===== config.mk =====
export PLATFORM = ihp-sg13g2
export DESIGN_NAME = data_generator
export DESIGN_NICKNAME = d
export VERILOG_FILES = /design/src/rtl/data_generator.sv
export SDC_FILE = /design/constraint.sdc
export NUM_CORES = 1
export LEC_CHECK = 0
export BUFFER_PORTS_ARGS = -buffer_cell sg13g2_buf_4
export CAP_MARGIN = 20
export CORE_MARGIN = 20
export CORE_UTILIZATION = 60
export DETAILED_ROUTE_END_ITERATION = 10
export GPL_TIMING_DRIVEN = 0
export PLACE_DENSITY_LB_ADDON = 0.2
export REMOVE_ABC_BUFFERS = 1
export SLEW_MARGIN = 25
export SYNTH_ARGS = -nofsm -noshare
export SYNTH_HDL_FRONTEND = slang
export SYNTH_SLANG_ARGS = --single-unit

===== constraint.sdc =====
create_clock -name clk -period 2.85 [get_ports clk]
set_clock_uncertainty 0.1 [all_clocks]
set_input_delay 0.7125 -clock clk [delete_from_list [all_inputs] [get_ports clk]]
set_output_delay 0.7125 -clock clk [all_outputs]
set_load 0.01 [all_outputs]

===== src/rtl/data_generator.sv =====
// AXI-Stream test-packet source: ID word, running-index payload, inverted ones'-complement checksum word.
// Optional bit0 error injection on ID/DATA/CS words is compiled in when DATA_GEN_ERR_INJ_EN is defined.
module data_generator #(
    parameter int unsigned                     PACKET_WORD_LEN_BITS = 8,
    parameter int unsigned                     PACKET_LEN_WORDS     = 8,
    parameter logic [PACKET_WORD_LEN_BITS-1:0] PACKET_ID            = PACKET_WORD_LEN_BITS'(8'hAE)
) (
    input  logic                            clk,
    input  logic                            rstn,
    input  logic                            enable,
    input  logic [31:0]                     pkt_num,
    input  logic [15:0]                     gap_len,
`ifdef DATA_GEN_ERR_INJ_EN
    input  logic                            err_inj_id,
    input  logic                            err_inj_data,
    input  logic                            err_inj_cs,
`endif
    output logic [PACKET_WORD_LEN_BITS-1:0] m_axis_tdata,
    output logic                            m_axis_tvalid,
    output logic                            m_axis_tlast,
    input  logic                            m_axis_tready,
    output logic                            busy,
    output logic                            done,
    output logic [31:0]                     PKT_CNT
);

    localparam int unsigned W     = PACKET_WORD_LEN_BITS;
    localparam int unsigned L     = PACKET_LEN_WORDS;
    localparam int unsigned IDX_W = $clog2(L) + 1;
    localparam logic [IDX_W-1:0] LAST_DATA_IDX = IDX_W'(L - 2);
    localparam int unsigned REQ_ID   = 2;
    localparam int unsigned REQ_DATA = 1;
    localparam int unsigned REQ_CS   = 0;

    typedef enum logic [2:0] {
        S_IDLE,
        S_ID,
        S_DATA,
        S_CS,
        S_GAP
    } state_t;

    state_t         state, state_n;
    logic [W-1:0]   tdata_n;
    logic           tvalid_n, tlast_n, busy_n, done_n;
    logic [31:0]    pkt_cnt_n;
    logic [W-1:0]   acc, acc_n, acc_add, cs_word, id_word;
    logic [W:0]     sum;
    logic [IDX_W-1:0] idx, idx_n;
    logic [31:0]    sent, sent_n, pkt_num_q, pkt_num_n;
    logic [15:0]    gap_len_q, gap_len_n, gap_cnt, gap_cnt_n;
    logic [2:0]     inj_pulse, req, req_n, req_eff;
    logic           xfer;

`ifdef DATA_GEN_ERR_INJ_EN
    assign inj_pulse = {err_inj_id, err_inj_data, err_inj_cs};
`else
    assign inj_pulse = 3'b000;
`endif

    assign xfer = m_axis_tvalid & m_axis_tready;

    // State and registered outputs
    always_ff @(posedge clk or negedge rstn) begin
        if (!rstn) begin
            state         <= S_IDLE;
            m_axis_tdata  <= '0;
            m_axis_tvalid <= 1'b0;
            m_axis_tlast  <= 1'b0;
            busy          <= 1'b0;
            done          <= 1'b0;
            PKT_CNT       <= '0;
            acc           <= '0;
            idx           <= '0;
            sent          <= '0;
            pkt_num_q     <= '0;
            gap_len_q     <= '0;
            gap_cnt       <= '0;
            req           <= '0;
        end else begin
            state         <= state_n;
            m_axis_tdata  <= tdata_n;
            m_axis_tvalid <= tvalid_n;
            m_axis_tlast  <= tlast_n;
            busy          <= busy_n;
            done          <= done_n;
            PKT_CNT       <= pkt_cnt_n;
            acc           <= acc_n;
            idx           <= idx_n;
            sent          <= sent_n;
            pkt_num_q     <= pkt_num_n;
            gap_len_q     <= gap_len_n;
            gap_cnt       <= gap_cnt_n;
            req           <= req_n;
        end
    end

    // Next-state, next-output and checksum datapath
    always_comb begin
        state_n   = state;
        tdata_n   = m_axis_tdata;
        tvalid_n  = m_axis_tvalid;
        tlast_n   = m_axis_tlast;
        done_n    = 1'b0;
        pkt_cnt_n = PKT_CNT;
        acc_n     = acc;
        idx_n     = idx;
        sent_n    = sent;
        pkt_num_n = pkt_num_q;
        gap_len_n = gap_len_q;
        gap_cnt_n = gap_cnt;
        req_eff   = req | inj_pulse;
        req_n     = req_eff;

        // End-around carry; the sum of two W-bit values plus carry never overflows again
        sum     = {1'b0, acc} + {1'b0, m_axis_tdata};
        acc_add = sum[W-1:0] + W'(sum[W]);
        cs_word = ~acc_add ^ W'(req_eff[REQ_CS]);
        id_word = PACKET_ID ^ W'(req_eff[REQ_ID]);

        unique case (state)
            S_IDLE: begin
                if (enable) begin
                    state_n       = S_ID;
                    tdata_n       = id_word;
                    tvalid_n      = 1'b1;
                    tlast_n       = 1'b0;
                    req_n[REQ_ID] = 1'b0;
                    pkt_num_n     = pkt_num;
                    gap_len_n     = gap_len;
                    sent_n        = '0;
                end
            end
            S_ID: begin
                if (xfer) begin
                    acc_n = acc_add;
                    if (L > 2) begin
                        state_n         = S_DATA;
                        idx_n           = IDX_W'(1);
                        tdata_n         = W'(req_eff[REQ_DATA]);
                        req_n[REQ_DATA] = 1'b0;
                    end else begin
                        state_n       = S_CS;
                        tdata_n       = cs_word;
                        tlast_n       = 1'b1;
                        req_n[REQ_CS] = 1'b0;
                    end
                end
            end
            S_DATA: begin
                if (xfer) begin
                    acc_n = acc_add;
                    if (idx == LAST_DATA_IDX) begin
                        state_n       = S_CS;
                        tdata_n       = cs_word;
                        tlast_n       = 1'b1;
                        req_n[REQ_CS] = 1'b0;
                    end else begin
                        // word index idx+1 carries value idx
                        idx_n   = idx + IDX_W'(1);
                        tdata_n = W'(idx);
                    end
                end
            end
            S_CS: begin
                if (xfer) begin
                    acc_n     = '0;
                    tlast_n   = 1'b0;
                    sent_n    = sent + 32'd1;
                    pkt_cnt_n = (PKT_CNT == 32'hFFFF_FFFF) ? PKT_CNT : PKT_CNT + 32'd1;
                    if ((pkt_num_q != 32'd0) && (sent_n == pkt_num_q)) begin
                        state_n  = S_IDLE;
                        tvalid_n = 1'b0;
                        done_n   = 1'b1;
                    end else if (!enable) begin
                        state_n  = S_IDLE;
                        tvalid_n = 1'b0;
                    end else if (gap_len_q == 16'd0) begin
                        state_n       = S_ID;
                        tdata_n       = id_word;
                        req_n[REQ_ID] = 1'b0;
                    end else begin
                        state_n   = S_GAP;
                        tvalid_n  = 1'b0;
                        gap_cnt_n = gap_len_q;
                    end
                end
            end
            S_GAP: begin
                if (gap_cnt <= 16'd1) begin
                    if (enable) begin
                        state_n       = S_ID;
                        tdata_n       = id_word;
                        tvalid_n      = 1'b1;
                        req_n[REQ_ID] = 1'b0;
                    end else begin
                        state_n = S_IDLE;
                    end
                end else begin
                    gap_cnt_n = gap_cnt - 16'd1;
                end
            end
            default: begin
                state_n  = S_IDLE;
                tvalid_n = 1'b0;
                tlast_n  = 1'b0;
            end
        endcase

        busy_n = (state_n != S_IDLE);
    end

endmodule

===== ihp-sg13g2_excerpts/config.mk =====
# From ihp-sg13g2/config.mk (excerpt)
# The design's config.mk overrides what is set with ?=.
export DONT_USE_CELLS += \
sg13g2_lgcp_1 \
sg13g2_sighold \
sg13g2_slgcp_1 \
sg13g2_dfrbp_2
export CORE_MARGIN ?= 17.5
export PLACE_DENSITY ?= 0.65
export MIN_ROUTING_LAYER    ?= Metal2
export MAX_ROUTING_LAYER    ?= Metal5

===== ihp-sg13g2_excerpts/tech.lef =====
# From ihp-sg13g2/lef/sg13g2_tech.lef (excerpt)
LAYER Metal2
  TYPE ROUTING ;
  DIRECTION VERTICAL ;
  PITCH 0.48 ;
  WIDTH 0.20 ;
END Metal2
LAYER Metal3
  TYPE ROUTING ;
  DIRECTION HORIZONTAL ;
  PITCH 0.42 ;
  WIDTH 0.20 ;
END Metal3
LAYER Metal4
  TYPE ROUTING ;
  DIRECTION VERTICAL ;
  PITCH 0.48 ;
  WIDTH 0.20 ;
END Metal4
LAYER Metal5
  TYPE ROUTING ;
  DIRECTION HORIZONTAL ;
  PITCH 0.42 ;
  WIDTH 0.20 ;
END Metal5
# From ihp-sg13g2/lef/sg13g2_stdcell.lef (excerpt)
SITE CoreSite
  CLASS CORE ;
  SIZE 0.48 BY 3.78 ;
END CoreSite

===== ihp-sg13g2_excerpts/setRC.tcl =====
# From ihp-sg13g2/setRC.tcl (excerpt)
# kohm/um and pF/um, for estimates until the routed wires are extracted.
set_layer_rc -layer Metal2 -resistance 2.53519E-03 -capacitance 1.69121E-04
set_layer_rc -layer Metal3 -resistance 1.54329E-03 -capacitance 1.82832E-04
set_layer_rc -layer Metal4 -resistance 6.31424E-04 -capacitance 1.66454E-04
set_layer_rc -layer Metal5 -resistance 6.84051E-04 -capacitance 8.57431E-05
set_wire_rc -signal -resistance 2.07259E-03 -capacitance 1.73072E-04
set_wire_rc -clock -resistance 2.48603E-03 -capacitance 1.44812E-04

===== ihp-sg13g2_excerpts/cells.lib =====
/* Parts of the Liberty data used for synthesis and timing (excerpt, values as in the source). It
   holds, for a selection of cell families, the type with the most total area after synthesis (run
   1). Some cells of the worst setup path after synthesis (run 1) are included. Some of that path's
   arcs have their delay table, with only the index points near the path's slews and loads. Where
   several tables fit an arc's edges, the slowest sets its delay; tables that set no delay on this
   path are left out. Further tables are examples, with their first few index points only. Other
   cells, attributes and tables are omitted. */
/* ihp-sg13g2/lib/sg13g2_stdcell_typ_1p20V_25C.lib */
library (sg13g2_stdcell_typ_1p20V_25C) {
  delay_model : table_lookup;
  capacitive_load_unit (1,pf);
  leakage_power_unit : "1pW";
  time_unit : "1ns";
  voltage_unit : "1V";
  nom_temperature : 25;
  nom_voltage : 1.2;
  operating_conditions (sg13g2_stdcell_typ_1p20V_25C) {
    process : 1;
    temperature : 25;
    voltage : 1.2;
  }
  power_lut_template (POWER_7x7ds1) {
    variable_1 : input_transition_time;
    variable_2 : total_output_net_capacitance;
  }
  lu_table_template (TIMING_DELAY_7x7ds1) {
    variable_1 : input_net_transition;
    variable_2 : total_output_net_capacitance;
  }
  power_lut_template (passive_POWER_7x1ds1) {
    variable_1 : input_transition_time;
  }
  cell (sg13g2_buf_2) {
    area : 9.072;
    pin (X) {
      direction : "output";
      function : "A";
      timing () {
        related_pin : "A";
        timing_sense : positive_unate;
        timing_type : combinational;
        cell_rise (TIMING_DELAY_7x7ds1) {
          index_1 ("0.0186, 0.0966");
          index_2 ("0.001, 0.0468");
          values ( \
            "0.0560683, 0.126202", \
            "0.0935084, 0.164723" \
          );
        }
      }
    }
    pin (A) {
      direction : "input";
      capacitance : 0.00261926;
    }
  }
  cell (sg13g2_dfrbpq_1) {
    area : 48.9888;
    cell_leakage_power : 510.516;
    pin (Q) {
      direction : "output";
      function : "IQ";
    }
    pin (CLK) {
      direction : "input";
      capacitance : 0.00276968;
      internal_power () {
        rise_power (passive_POWER_7x1ds1) {
          index_1 ("0.0186, 0.0966");
          values ( \
            "0.0110468, 0.0106605" \
          );
        }
      }
    }
    pin (D) {
      direction : "input";
      capacitance : 0.00141962;
    }
    pin (RESET_B) {
      direction : "input";
      capacitance : 0.00508666;
    }
    ff (IQ,IQN) {
      clear : "RESET_B'";
      clocked_on : "CLK";
      next_state : "D";
    }
  }
  cell (sg13g2_mux2_1) {
    area : 18.144;
    cell_leakage_power : 246.339;
    pin (X) {
      direction : "output";
      function : "(!S*A0)+(S*A1)";
      internal_power () {
        related_pin : "S";
        rise_power (POWER_7x7ds1) {
          index_1 ("0.0186, 0.0966");
          index_2 ("0.001, 0.0234, 0.039");
          values ( \
            "0.00907677, 0.00945737, 0.00948487", \
            "0.00898543, 0.00934673, 0.00940513" \
          );
        }
      }
    }
    pin (A0) {
      direction : "input";
      capacitance : 0.00278055;
    }
    pin (A1) {
      direction : "input";
      capacitance : 0.00288461;
    }
    pin (S) {
      direction : "input";
      capacitance : 0.00505031;
    }
  }
  cell (sg13g2_nand4_1) {
    area : 10.8864;
    pin (Y) {
      direction : "output";
      function : "!(A*B*C*D)";
      timing () {
        related_pin : "D";
        timing_sense : negative_unate;
        timing_type : combinational;
        cell_fall (TIMING_DELAY_7x7ds1) {
          index_1 ("0.0186, 0.0966");
          index_2 ("0.001, 0.0234");
          values ( \
            "0.0829563, 0.26089", \
            "0.108794, 0.289985" \
          );
        }
      }
    }
    pin (A) {
      direction : "input";
      capacitance : 0.00287103;
    }
    pin (B) {
      direction : "input";
      capacitance : 0.00301034;
    }
    pin (C) {
      direction : "input";
      capacitance : 0.00302907;
    }
    pin (D) {
      direction : "input";
      capacitance : 0.00299934;
    }
  }
  cell (sg13g2_nor2b_2) {
    area : 12.7008;
    pin (Y) {
      direction : "output";
      function : "!(A+!B_N)";
      timing () {
        related_pin : "B_N";
        timing_sense : positive_unate;
        timing_type : combinational;
        cell_rise (TIMING_DELAY_7x7ds1) {
          index_1 ("0.0186, 0.0966, 0.174");
          index_2 ("0.001, 0.0468");
          values ( \
            "0.0785573, 0.213982", \
            "0.116584, 0.252127", \
            "0.14183, 0.278166" \
          );
        }
      }
    }
    pin (A) {
      direction : "input";
      capacitance : 0.00567165;
    }
    pin (B_N) {
      direction : "input";
      capacitance : 0.00268047;
    }
  }
  cell (sg13g2_o21ai_1) {
    area : 9.072;
    cell_leakage_power : 126.64;
    pin (Y) {
      direction : "output";
      function : "!((A1+A2)*B1)";
    }
    pin (A1) {
      direction : "input";
      capacitance : 0.00337155;
    }
    pin (A2) {
      direction : "input";
      capacitance : 0.0033406;
    }
    pin (B1) {
      direction : "input";
      capacitance : 0.00320963;
    }
  }
  cell (sg13g2_xnor2_1) {
    area : 14.5152;
    pin (Y) {
      direction : "output";
      function : "!(A^B)";
      timing () {
        related_pin : "B";
        timing_sense : positive_unate;
        timing_type : combinational;
        when : "A";
        cell_fall (TIMING_DELAY_7x7ds1) {
          index_1 ("0.0186, 0.0966, 0.174, 0.3294");
          index_2 ("0.001, 0.0234");
          values ( \
            "0.0719399, 0.16319", \
            "0.103958, 0.197621", \
            "0.124748, 0.219568", \
            "0.154555, 0.252014" \
          );
        }
      }
    }
    pin (A) {
      direction : "input";
      capacitance : 0.00562179;
    }
    pin (B) {
      direction : "input";
      capacitance : 0.00508831;
    }
  }
}

### Word level (Yosys, flattened, before mapping)

Cells that the tools add are included.

* register bits after elaboration: 158
* word-level logic and storage cells: 138

* $add $sub $neg: 6
* order comparisons: 1
* equal/unequal tests: 21
* multiplexer cells: 63
* bitwise operators: 6
* reductions and logical operators: 25

Operator list (number)
* 8-bit two-way mux: 11
* 16-bit two-way mux: 5
* 32-bit by 1-bit adder with 32-bit output (second input constant): 2
* 32-bit two-way mux: 2
* 32-bit case mux with 2 select lines: 1
* 8-bit case mux with 5 select lines: 1
* 32-bit == test: 1
* 32-bit == test (second input constant): 1
* 16-bit case mux with 2 select lines: 1
* 32-bit nonzero test: 1
* 3-bit two-way mux: 9
* 1-bit two-way mux: 24
* 2-bit inequality test (second input constant): 12
* 16-bit by 1-bit <= comparator with 1-bit output (second input constant): 1
* 16-bit zero test: 1
* 8-bit case mux with 2 select lines: 1
* 16-bit by 1-bit subtractor with 16-bit output (second input constant): 1
* 3-bit case mux with 5 select lines: 1
* 4-bit two-way mux: 3
* 3-bit AND reduction: 4
* 6-bit AND reduction: 2
* 8-bit by 8-bit adder with 9-bit output: 1
* 8-bit by 1-bit adder with 8-bit output: 1
* 8-bit inverter: 1
* 23 further kinds: 34

### Depth between registers and ports, before layout

Gate-level depths: netlist (run 1).

* depth in word-level cells: 7
* mapped depth: 15
* mapped depth without buffers: 11

### Least setup slack after synthesis (run 1)

OpenSTA, ideal clock, no wires.

* path kind: input port to flip-flop
* start: in m_axis_tready
* end: reg PKT_CNT[16]
* data arrival time: 1.875 ns
* data required time: 2.627 ns
* slack: 0.751 ns
* cell stages on the path: 10
* cell sequence: nand2_1 nor2b_1 buf_2 o21ai_1 nor3_2 and4_1 buf_1 nor2b_2 nand4_1 xnor2_1

* cells in the longest elaborated chain, start to end: 2

Ends and longest elaborated chain
* start, declared: RTL line 21 `input logic m_axis_tready,`
* 1-bit bitwise AND: RTL line 61 `assign xfer = m_axis_tvalid & m_axis_tready;`
* 3-bit AND reduction (no source line)
* end signal, assigned: RTL line 87 `PKT_CNT <= pkt_cnt_n;`
* end, declared: RTL line 24 `output logic [31:0] PKT_CNT`

No other way between the ends.
A chain may end at the register's enable or synchronous reset.

### Worst setup path in the final report (run 1)

* start: reg sent[0]
* end: reg gap_cnt[0]

* cells in the longest elaborated chain, start to end: 5

Ends and longest elaborated chain
* start, declared: RTL line 50 `logic [31:0] sent, sent_n, pkt_num_q, pkt_num_n;`
* start signal, assigned: RTL line 90 `sent <= sent_n;`
* 32-bit by 1-bit adder with 32-bit output: RTL line 169 `sent_n = sent + 32'd1;`
* 32-bit == test: RTL line 171 `if ((pkt_num_q != 32'd0) && (sent_n == pkt_num_q)) begin`
* 1-bit logical AND: RTL line 171
* 2-bit inequality test (no source line)
* 6-bit AND reduction (no source line)
* end signal, assigned: RTL line 93 `gap_cnt <= gap_cnt_n;`
* end, declared: RTL line 51 `logic [15:0] gap_len_q, gap_len_n, gap_cnt, gap_cnt_n;`

No other way between the ends.

### Use of the excerpt's cells after synthesis (run 1)

Instances and area
* dfrbpq_1: number 155, area 7593.3 um^2
* mux2_1: number 70, area 1270.1 um^2
* o21ai_1: number 114, area 1034.2 um^2
* xnor2_1: number 57, area 827.4 um^2
* nand4_1: number 23, area 250.4 um^2
* buf_2: number 8, area 72.6 um^2
* nor2b_2: number 1, area 12.7 um^2
* types not in the excerpt (32): number 634, area 6246.5 um^2
* total: number 1062, area 17307.1 um^2

### Cell delays on the worst setup path before layout (run 1)

OpenSTA, ideal clock, no wires.

* path kind: input port to flip-flop
* input arrival: 0.7125 ns

Arcs
* nand2_1: arc B to Y, edges rise to fall, input transition 0.0000 ns, fanout 2, output load 0.0051 pF, arc delay 0.0456 ns
* nor2b_1: arc A to Y, edges fall to rise, input transition 0.0545 ns, fanout 1, output load 0.0027 pF, arc delay 0.0561 ns
* buf_2: arc A to X, edges rise to rise, input transition 0.0481 ns, fanout 5, output load 0.0133 pF, arc delay 0.0892 ns
* o21ai_1: arc B1 to Y, edges rise to fall, input transition 0.0399 ns, fanout 4, output load 0.0162 pF, arc delay 0.1039 ns
* nor3_2: arc C to Y, edges fall to rise, input transition 0.1125 ns, fanout 6, output load 0.0196 pF, arc delay 0.1605 ns
* and4_1: arc D to X, edges rise to rise, input transition 0.1664 ns, fanout 1, output load 0.0023 pF, arc delay 0.1910 ns
* buf_1: arc A to X, edges rise to rise, input transition 0.0374 ns, fanout 6, output load 0.0203 pF, arc delay 0.1145 ns
* nor2b_2: arc B_N to Y, edges rise to rise, input transition 0.0917 ns, fanout 4, output load 0.0145 pF, arc delay 0.1542 ns
* nand4_1: arc D to Y, edges rise to fall, input transition 0.0902 ns, fanout 1, output load 0.0051 pF, arc delay 0.1395 ns
* xnor2_1: arc B to Y, edges fall to fall, input transition 0.1067 ns, fanout 1, output load 0.0014 pF, arc delay 0.1085 ns

* data arrival time: 1.8755 ns
* data required time: 2.6266 ns
* slack: 0.7512 ns

==> metrics, run 1 <==
DIE HEIGHT=209.8 um; antenna viol nets, final=0; leakage power=668.3 nW; Post-Syn Area=0.01731 mm^2; Ports=96; vias in the first global route=8168; Cell variety after synth=39; post-layout min period=2.732 ns; Clock Tree Buf Depth=3; hold crit path type=flop to flop; tap cells=0; crit start category=flop; Post-Synthesis Cells=1062; gr ovfl total=0; status=finished with violations; CTS H-tree lvls=5; Hold Fails Final Rpt=0; Top FF cell, synth=dfrbpq_1; Initial Util=0.6142; synth top area cells=dfrbpq_1, mux2_1, o21ai_1; routed len/inst=27.34 um; final worst path period share=0.9586; PwrDens=428.0 mW/mm^2; area occupied by multi-input gates=0.008477 mm^2; hold path endpoint=PKT_CNT[23]; IO Port Bufs=95; drt drc=0; FF-to-FF path depth=15; Die W=209.8 um; Max-Cap Viols=0; most frequent cell after synthesis=dfrbpq_1; worst-path fanout max=8; post-synth top area cell=dfrbpq_1; setup violators final=0; clock latency at the later pin of the worst-skew pair=0.37 ns; DRT iter0 DRCs=449; failing checks=fanout limit; top cell type's share of synthesized area=0.4387; CP endpoint kind=flop; syn avg cell area=16.30 um^2; fin. max-slew vios=0; Detailed Routing Iterations Pass 1=5; P&R area growth vs syn=14.84%; Worst-path clk slew=0.03 ns; RSZ-0062 raised after global routing=no; vias per cell=6.703; min-delay src=PKT_CNT[23]; critical path class=flop to flop; total number of vias=8117; initial antenna violation count=0; actual slew at the worst max-slew pin=0.4605 ns; slack of the worst reg-to-reg path=0.12 ns; sequential share of the synthesized area=0.4387; nets=1260; Rows=44; flip-flop and latch area=0.007593 mm^2; Routed WL=33110 um; fillers=1274; setup TNS=0 ns; GPL Wtd Cong=0.5493; Achievable Freq=366.0 MHz; CTS buffer count=49; reg2reg end=gap_cnt[0]; CTS tree=done; Hold Path Depth=1; ant diodes=0; top post-synthesis cells by count=dfrbpq_1, o21ai_1, nor2_1; pin count of the biggest net entering global routing=17; worst r2r src=sent[0]; first-pass GRT wire length=52980 um; Worst VDD drop=6403 uV; FF+latch count, synth=155; Worst Path Arrival=2.89 ns; area of the die=0.04403 mm^2; core footprint=0.02818 mm^2; CTS hold repair buffers=0; share of cells above drive strength 1=0.1412; fin util=0.7053; GRT Total Usage=0.1003; Root Buffer=buf_8; Slew HR=0.8163; placed wire-length estimate=24810 um; yosys warns=1; max-fanout violation count=1; Clock Sinks=155; WP data required=3.00 ns
## metal layers
layer   wire length [um]  vias to the layer above  global-route usage  share of wire
Metal2             16630                     3728              0.2509           0.50
Metal4              1199                       11           0.0008037          0.036
Metal1                 -                     4144                   -              -
Metal3             15190                      234              0.1594           0.46
Metal5                87                        -                   0         0.0026
## final cells by class
cell class	count	area share
Multi-Input combinational cell	782	0.4265
Timing Repair Buffer	191	0.1063
Clock inverter	5	0.001369
Inverter	29	0.008215
Sequential cell	155	0.3820
Clock buffer	49	0.07567
## cell usage in the layout, fill, tap and decap left out, types with 15 or more instances in the layout
master    instances
dfrbpq_1        155
o21ai_1         114
buf_4            98
buf_1            85
nor2_1           76
mux2_1           70
nand2_1          67
a21oi_1          59
xnor2_1          57
nand3_1          48
and2_1           36
inv_1            33
buf_8            33
nor4_1           28
nor3_1           27
nand4_1          23
xor2_1           23
and3_1           19
and4_1           19
nand2b_1         18
a21o_1           16
buf_16           16
nor2b_1          15
## worst max-delay path: stages, from the launching register on
cell,delay (ns)
dfrbpq_1,0.20
buf_2,0.13
and4_2,0.23
and4_1,0.30
buf_4,0.18
and3_2,0.20
mux2_1,0.19
a21oi_1,0.08
and4_1,0.19
nand3_1,0.16
nand2_2,0.06
buf_1,0.16
buf_4,0.17
inv_4,0.05
mux2_1,0.13
a21o_1,0.10
## timing repair
action	in CTS	in global routing
gates resized for setup	7	4
endpoints found under the setup margin	26	18
pin swaps	1	3
setup buffers	4	6
## where the power goes
part           internal, mW  total (mW)  switching [mW]
sequential             3.70        4.09           0.398
combinational          1.00        2.01            1.00
clock                  1.67        2.41           0.739
## metrics by stage
step | setup WS, ns | instances | hold slack [ns] | power, mW | cell area (um^2)
after floorplan | -0.3904 | 966 | 0.1678 | 5.513 | 16230
after CTS | 0.01167 | 1206 | 0.1897 | 8.511 | 19820
after detailed placement | -0.3864 | 1148 | 0.1828 | 6.092 | 18240
final | 0.1180 | 1211 | 0.1843 | 8.507 | 19880
after global routing | 0.004447 | 1211 | 0.1984 | 8.904 | 19880
after global placement | -1.653 | 1061 | 0.1827 | 6.055 | 17610
## how the worst max path moves through the flow
stage,startpoint,to,slack (ns)
after floorplan,enable,sent[1],-0.39
after global placement,enable,sent[31],-1.65
after detailed placement,sent[1],gap_cnt[0],-0.39
after CTS,sent[20],gap_cnt[7],0.01
after global routing,state[0],PKT_CNT[16],0.004
final,sent[0],gap_cnt[0],0.12
## logic make-up (layout without fill, tap and decap cells)
family | count (synthesis) | count (layout) | share of synthesized area
simple gates | 419 | 419 | 0.2288
compound gates | 211 | 211 | 0.1181
flops | 155 | 155 | 0.4387
buf+inv | 125 | 274 | 0.07160
xor+xnor | 80 | 80 | 0.06709
mux | 72 | 72 | 0.07569
## sequential cells by signal (all words and copies together) (netlist names), 3 cells and up
name          flops
m_axis_tdata      8
PKT_CNT          32
gap_cnt          16
state             3
gap_len_q        16
acc               8
idx               4
sent             32
pkt_num_q        32
(Power assumes the default switching activity.)
==> run 2, diff against run 1 <==
- ABC_CLOCK_PERIOD_IN_PS: default -> 2850
- CELL_PAD_IN_SITES_DETAIL_PLACEMENT: default -> 1
- CELL_PAD_IN_SITES_GLOBAL_PLACEMENT: default -> 1
- CORE_UTILIZATION: 60 -> 48
==> metrics, run 2 (synthesis gave the netlist of run 1 again) <==
status=finished with violations; failing checks=fanout limit; CTS buffer count=49; pin count of the biggest net entering global routing=17; routed len/inst=30.58 um; crit start category=flop; CP endpoint kind=flop; post-layout min period=2.698 ns; ant diodes=0; PwrDens=432.2 mW/mm^2; CTS H-tree lvls=5; fin util=0.5658; antenna viol nets, final=0; DRT iter0 DRCs=475; Die W=229.9 um; most frequent cells in the layout=dfrbpq_1, o21ai_1, buf_4, buf_1, nor2_1; Clock Tree Buf Depth=3; DRT Metal2 WL=19710 um; tap cells=0; placed wire-length estimate=27860 um; placed insts=1147; Worst path top cell family by delay=simple AND/OR/NAND/NOR gates; Post-Layout Cell Count=1210; CTS hold repair buffers=0; vias per cell=6.597; fillers=2256; Metal3 WL post-DR=16700 um; GRT Total Usage=0.09346; CP Buf/Inv Count=5; hold path endpoint=state[1]; Hold Path Depth=1; nets=1259; Hold Fails Final Rpt=0; DIE HEIGHT=229.9 um; Achievable Freq=370.6 MHz; GPL Wtd Cong=0.5416; Area after DPL=0.01823 mm^2; Detailed Routing Iterations Pass 1=5; initial antenna violation count=0; slack of the worst reg-to-reg path=0.15 ns; reg2reg end=gap_cnt[0]; FF-to-FF path depth=15; slowest CP cell=and4_2; Rows=49; Worst-path clk slew=0.03 ns; Max-Cap Viols=0; first-pass GRT wire length=58220 um; Slew HR=0.7906; final worst path period share=0.9468; top flop regs=PKT_CNT: 32 flops, pkt_num_q: 32 flops, sent: 32 flops; IO Port Bufs=95; Worst VDD drop=6311 uV; critical path class=flop to flop; cell area after layout=0.01987 mm^2; Metal4 WL post-DR=587 um; actual slew at the worst max-slew pin=0.5250 ns; critical path's largest stage delay=0.22 ns; Ports=96; CTS tree=done; Routed WL=37000 um; Worst Path Arrival=2.85 ns; worst-path fanout max=8; core footprint=0.03512 mm^2; area of the die=0.05285 mm^2; most common cell after layout, fill and taps aside=dfrbpq_1; Root Buffer=buf_8; gr ovfl total=0; Initial Util=0.4928; clock latency at the later pin of the worst-skew pair=0.37 ns; P&R area growth vs syn=14.81%; total number of vias=7982; setup violators final=0; crit-path most repeated cell=buf_2; leakage power=978.5 nW; hold crit path type=flop to flop; max-fanout violation count=1; min-delay src=state[2]; vias in the first global route=8572; Clock Sinks=155; fin. max-slew vios=0; worst r2r src=sent[0]; share of cells above drive strength 1=0.1421; WP data required=3.00 ns; CP Cell Sequence=buf_2, and4_2, and4_1, buf_1, buf_2, and3_1, nand4_1, a21oi_1, and4_1, nand3_1, nand2_2, buf_2, inv_4, mux2_1, a21o_1; drt drc=0
[run 2: cell count changes in the layout (fill, tap and decap cells not counted)]
cell    previous run  this run
and4_1            19        18
and4_2             2         3
buf_1             85        84
[run 2: how the worst max path moves through the flow]
| stage | slack (ns) | from | cells past startpoint | to |
|---|---|---|---|---|
| 2_1_floorplan | -0.39 | enable | 4 | sent[1] |
| 3_3_place_gp | -1.68 | enable | 5 | sent[8] |
| 3_5_place_dp | -0.35 | sent[1] | 13 | gap_cnt[8] |
| 4_1_cts | 0.008 | sent[1] | 15 | gap_cnt[0] |
| 5_1_grt | -0.005 | sent[0] | 15 | gap_cnt[8] |
| 6_report | 0.15 | sent[0] | 15 | gap_cnt[0] |
[run 2: metrics by stage]
| step | power, mW | hold slack [ns] | TNS (ns) | setup slack (ns) |
|---|---|---|---|---|
| finish | 8.588 | 0.1865 | 0 | 0.1516 |
| global route | 9.003 | 0.1993 | -0.007598 | -0.004817 |
| CTS | 8.614 | 0.1808 | 0 | 0.007867 |
| detailed placement | 6.158 | 0.1725 | -5.127 | -0.3458 |
| global placement | 6.110 | 0.1823 | -137.10 | -1.679 |
| floorplan | 5.513 | 0.1678 | -12.86 | -0.3904 |
[run 2: cell type report]
| type | instances | area [um^2] | area share |
|---|---|---|---|
| multi-input cells | 782 | 8479 | 0.4267 |
| flip-flops and latches | 155 | 7593 | 0.3821 |
| repair buffers | 190 | 2105 | 0.1059 |
| clock buffers | 49 | 1504 | 0.07569 |
| inverters | 29 | 163.3 | 0.008218 |
| clock inverters | 5 | 27.22 | 0.001370 |
[run 2: layer usage]
layer / part of all wire / global-route usage / up-vias
Metal1: - / - / 4135
Metal2: 0.53 / 0.2295 / 3750
Metal3: 0.45 / 0.1518 / 97
Metal4: 0.016 / 0.0005844 / 0
Metal5: 0 / 0 / -
[run 2: what timing repair did]
action / 4_1_cts / 5_1_grt
pin swaps: 1 / 1
endpoints found under the setup margin: 27 / 23
setup buffers: 3 / 6
gates resized for setup: 2 / 10
[run 2: power by group]
part | switching (mW) | total, mW | internal, mW
Sequential | 0.423 | 4.12 | 3.70
Combinational | 1.04 | 2.04 | 1.00
Clock | 0.760 | 2.43 | 1.67
Total | 2.22 | 8.59 | 6.37
==> run 3, diff against run 2 <==
- CORE_ASPECT_RATIO: default -> 0.8
==> metrics, run 3 (synthesis gave the netlist of run 1 again) <==
status=finished with violations; failing checks=fanout limit; initial antenna violation count=0; Worst VDD drop=5195 uV; Worst-path clk slew=0.03 ns; critical path's largest stage delay=0.24 ns; area occupied by multi-input gates=0.008484 mm^2; max-fanout violation count=1; IO Port Bufs=95; DIE HEIGHT=209.8 um; min-delay src=gap_cnt[12]; PwrDens=432.4 mW/mm^2; CTS hold repair buffers=0; actual slew at the worst max-slew pin=0.5413 ns; clock latency at the later pin of the worst-skew pair=0.38 ns; top flop regs=PKT_CNT: 32 flops, pkt_num_q: 32 flops, sent: 32 flops; leakage power=981.3 nW; most frequent cells in the layout=dfrbpq_1, o21ai_1, buf_4, buf_1, nor2_1; tap cells=0; Clock Sinks=155; ant diodes=0; flip-flop and latch area=0.007593 mm^2; DRT iter0 DRCs=387; setup ws final=0.1455 ns; post-layout min period=2.705 ns; pin count of the biggest net entering global routing=17; Metal4 usage=0.0009024; Setup Slack @ Placement=-0.4076 ns; hold crit path type=flop to flop; CP Cell Sequence=buf_1, and4_2, nand4_1, buf_4, nor4_2, mux2_1, a221oi_1, nor4_2, nand3_1, buf_2, buf_1, nand2_2, buf_1, nor4_1, a21o_1; crit start category=flop; FF-to-FF path depth=15; Hold Path Depth=2; area of the die=0.05294 mm^2; CTS H-tree lvls=5; reg2reg end=m_axis_tdata[6]; Hold Fails Final Rpt=0; Root Buffer=buf_8; Max-Cap Viols=0; Ports=96; nets=1263; Rows=44; setup violators final=0; hold path endpoint=gap_cnt[12]; most common cell after layout, fill and taps aside=dfrbpq_1; Worst path top cell family by delay=simple AND/OR/NAND/NOR gates; vias in the first global route=8667; Routed WL=37410 um; first-pass GRT wire length=59070 um; core footprint=0.03521 mm^2; vias per cell=6.649; routed len/inst=30.82 um; fin. max-slew vios=0; gr ovfl total=0; P&R area growth vs syn=14.96%; fillers=2252; GPL Wtd Cong=0.5352; worst r2r src=sent[20]; most used routing layer=Metal2; RSZ-0062 raised after global routing=no; CTS buffer count=49; slack of the worst reg-to-reg path=0.15 ns; Achievable Freq=369.8 MHz; slowest CP cell=and4_2; drt drc=0; CTS tree=done; placed wire-length estimate=28250 um; Slew HR=0.7841; Detailed Routing Iterations Pass 1=4; fin util=0.5651; critical path class=flop to flop; worst-path fanout max=8; total number of vias=8072; Worst Path Arrival=2.86 ns; GR Util Metal3=0.1568; GRT Total Usage=0.09311; Die W=252.3 um; share of cells above drive strength 1=0.1400; Clock Tree Buf Depth=3; crit-path most repeated cell=buf_1; WP data required=3.00 ns; CP Buf/Inv Count=5; antenna viol nets, final=0; CP endpoint kind=flop; final worst path period share=0.9490; Initial Util=0.4916; Metal2 Resource Use GR=0.2217
## run 3: area by class of cell
cell class / instances / area share
multi-input combinational: 782 / 0.4264
sequential: 155 / 0.3816
timing repair buffer: 194 / 0.1068
clock buffer: 49 / 0.07560
inverter: 29 / 0.008207
clock inverter: 5 / 0.001368
## run 3: through the flow
step / power, mW / cell area (um^2) / std cells / hold WS (ns) / TNS, ns
2_1_floorplan: 5.513 / 16230 / 966 / 0.1678 / -12.86
3_3_place_gp: 6.122 / 17610 / 1061 / 0.1826 / -142.39
3_5_place_dp: 6.169 / 18230 / 1147 / 0.1875 / -5.326
4_1_cts: 8.629 / 19870 / 1211 / 0.1961 / 0
5_1_grt: 9.014 / 19900 / 1214 / 0.2107 / 0
6_report: 8.604 / 19900 / 1214 / 0.1943 / 0
## run 3: worst max path at each step
stage                 endpoint  startpoint  slack, ns  cells past startpoint
2_1_floorplan          sent[1]      enable      -0.39                      4
3_3_place_gp           sent[9]      enable      -1.71                      5
3_5_place_dp       gap_cnt[14]     sent[4]      -0.41                     13
4_1_cts            gap_cnt[14]     sent[4]       0.02                     14
5_1_grt            gap_cnt[14]    sent[20]      0.001                     16
6_report       m_axis_tdata[6]    sent[20]       0.15                     15
## run 3: timing repair
action,4_1_cts,5_1_grt
setup buffers,10,3
endpoints found under the hold margin,0,0
pin swaps,4,2
gates resized for setup,2,5
endpoints found under the setup margin,24,16
## run 3: where the power goes
part,switching (mW),internal [mW]
Combinational,1.06,1.00
Clock,0.764,1.67
Sequential,0.418,3.70
## run 3: routing by layer
layer,share of wire,wire length [um]
Metal3,0.47,17620
Metal4,0.022,828
Metal2,0.51,18960
Metal5,0.00011,4
## run 3: tightest hold or removal path, cell delays in order, from the launching register on
cell and delay [ns]:
dfrbpq_1 0.17, o21ai_1 0.05, o21ai_1 0.04
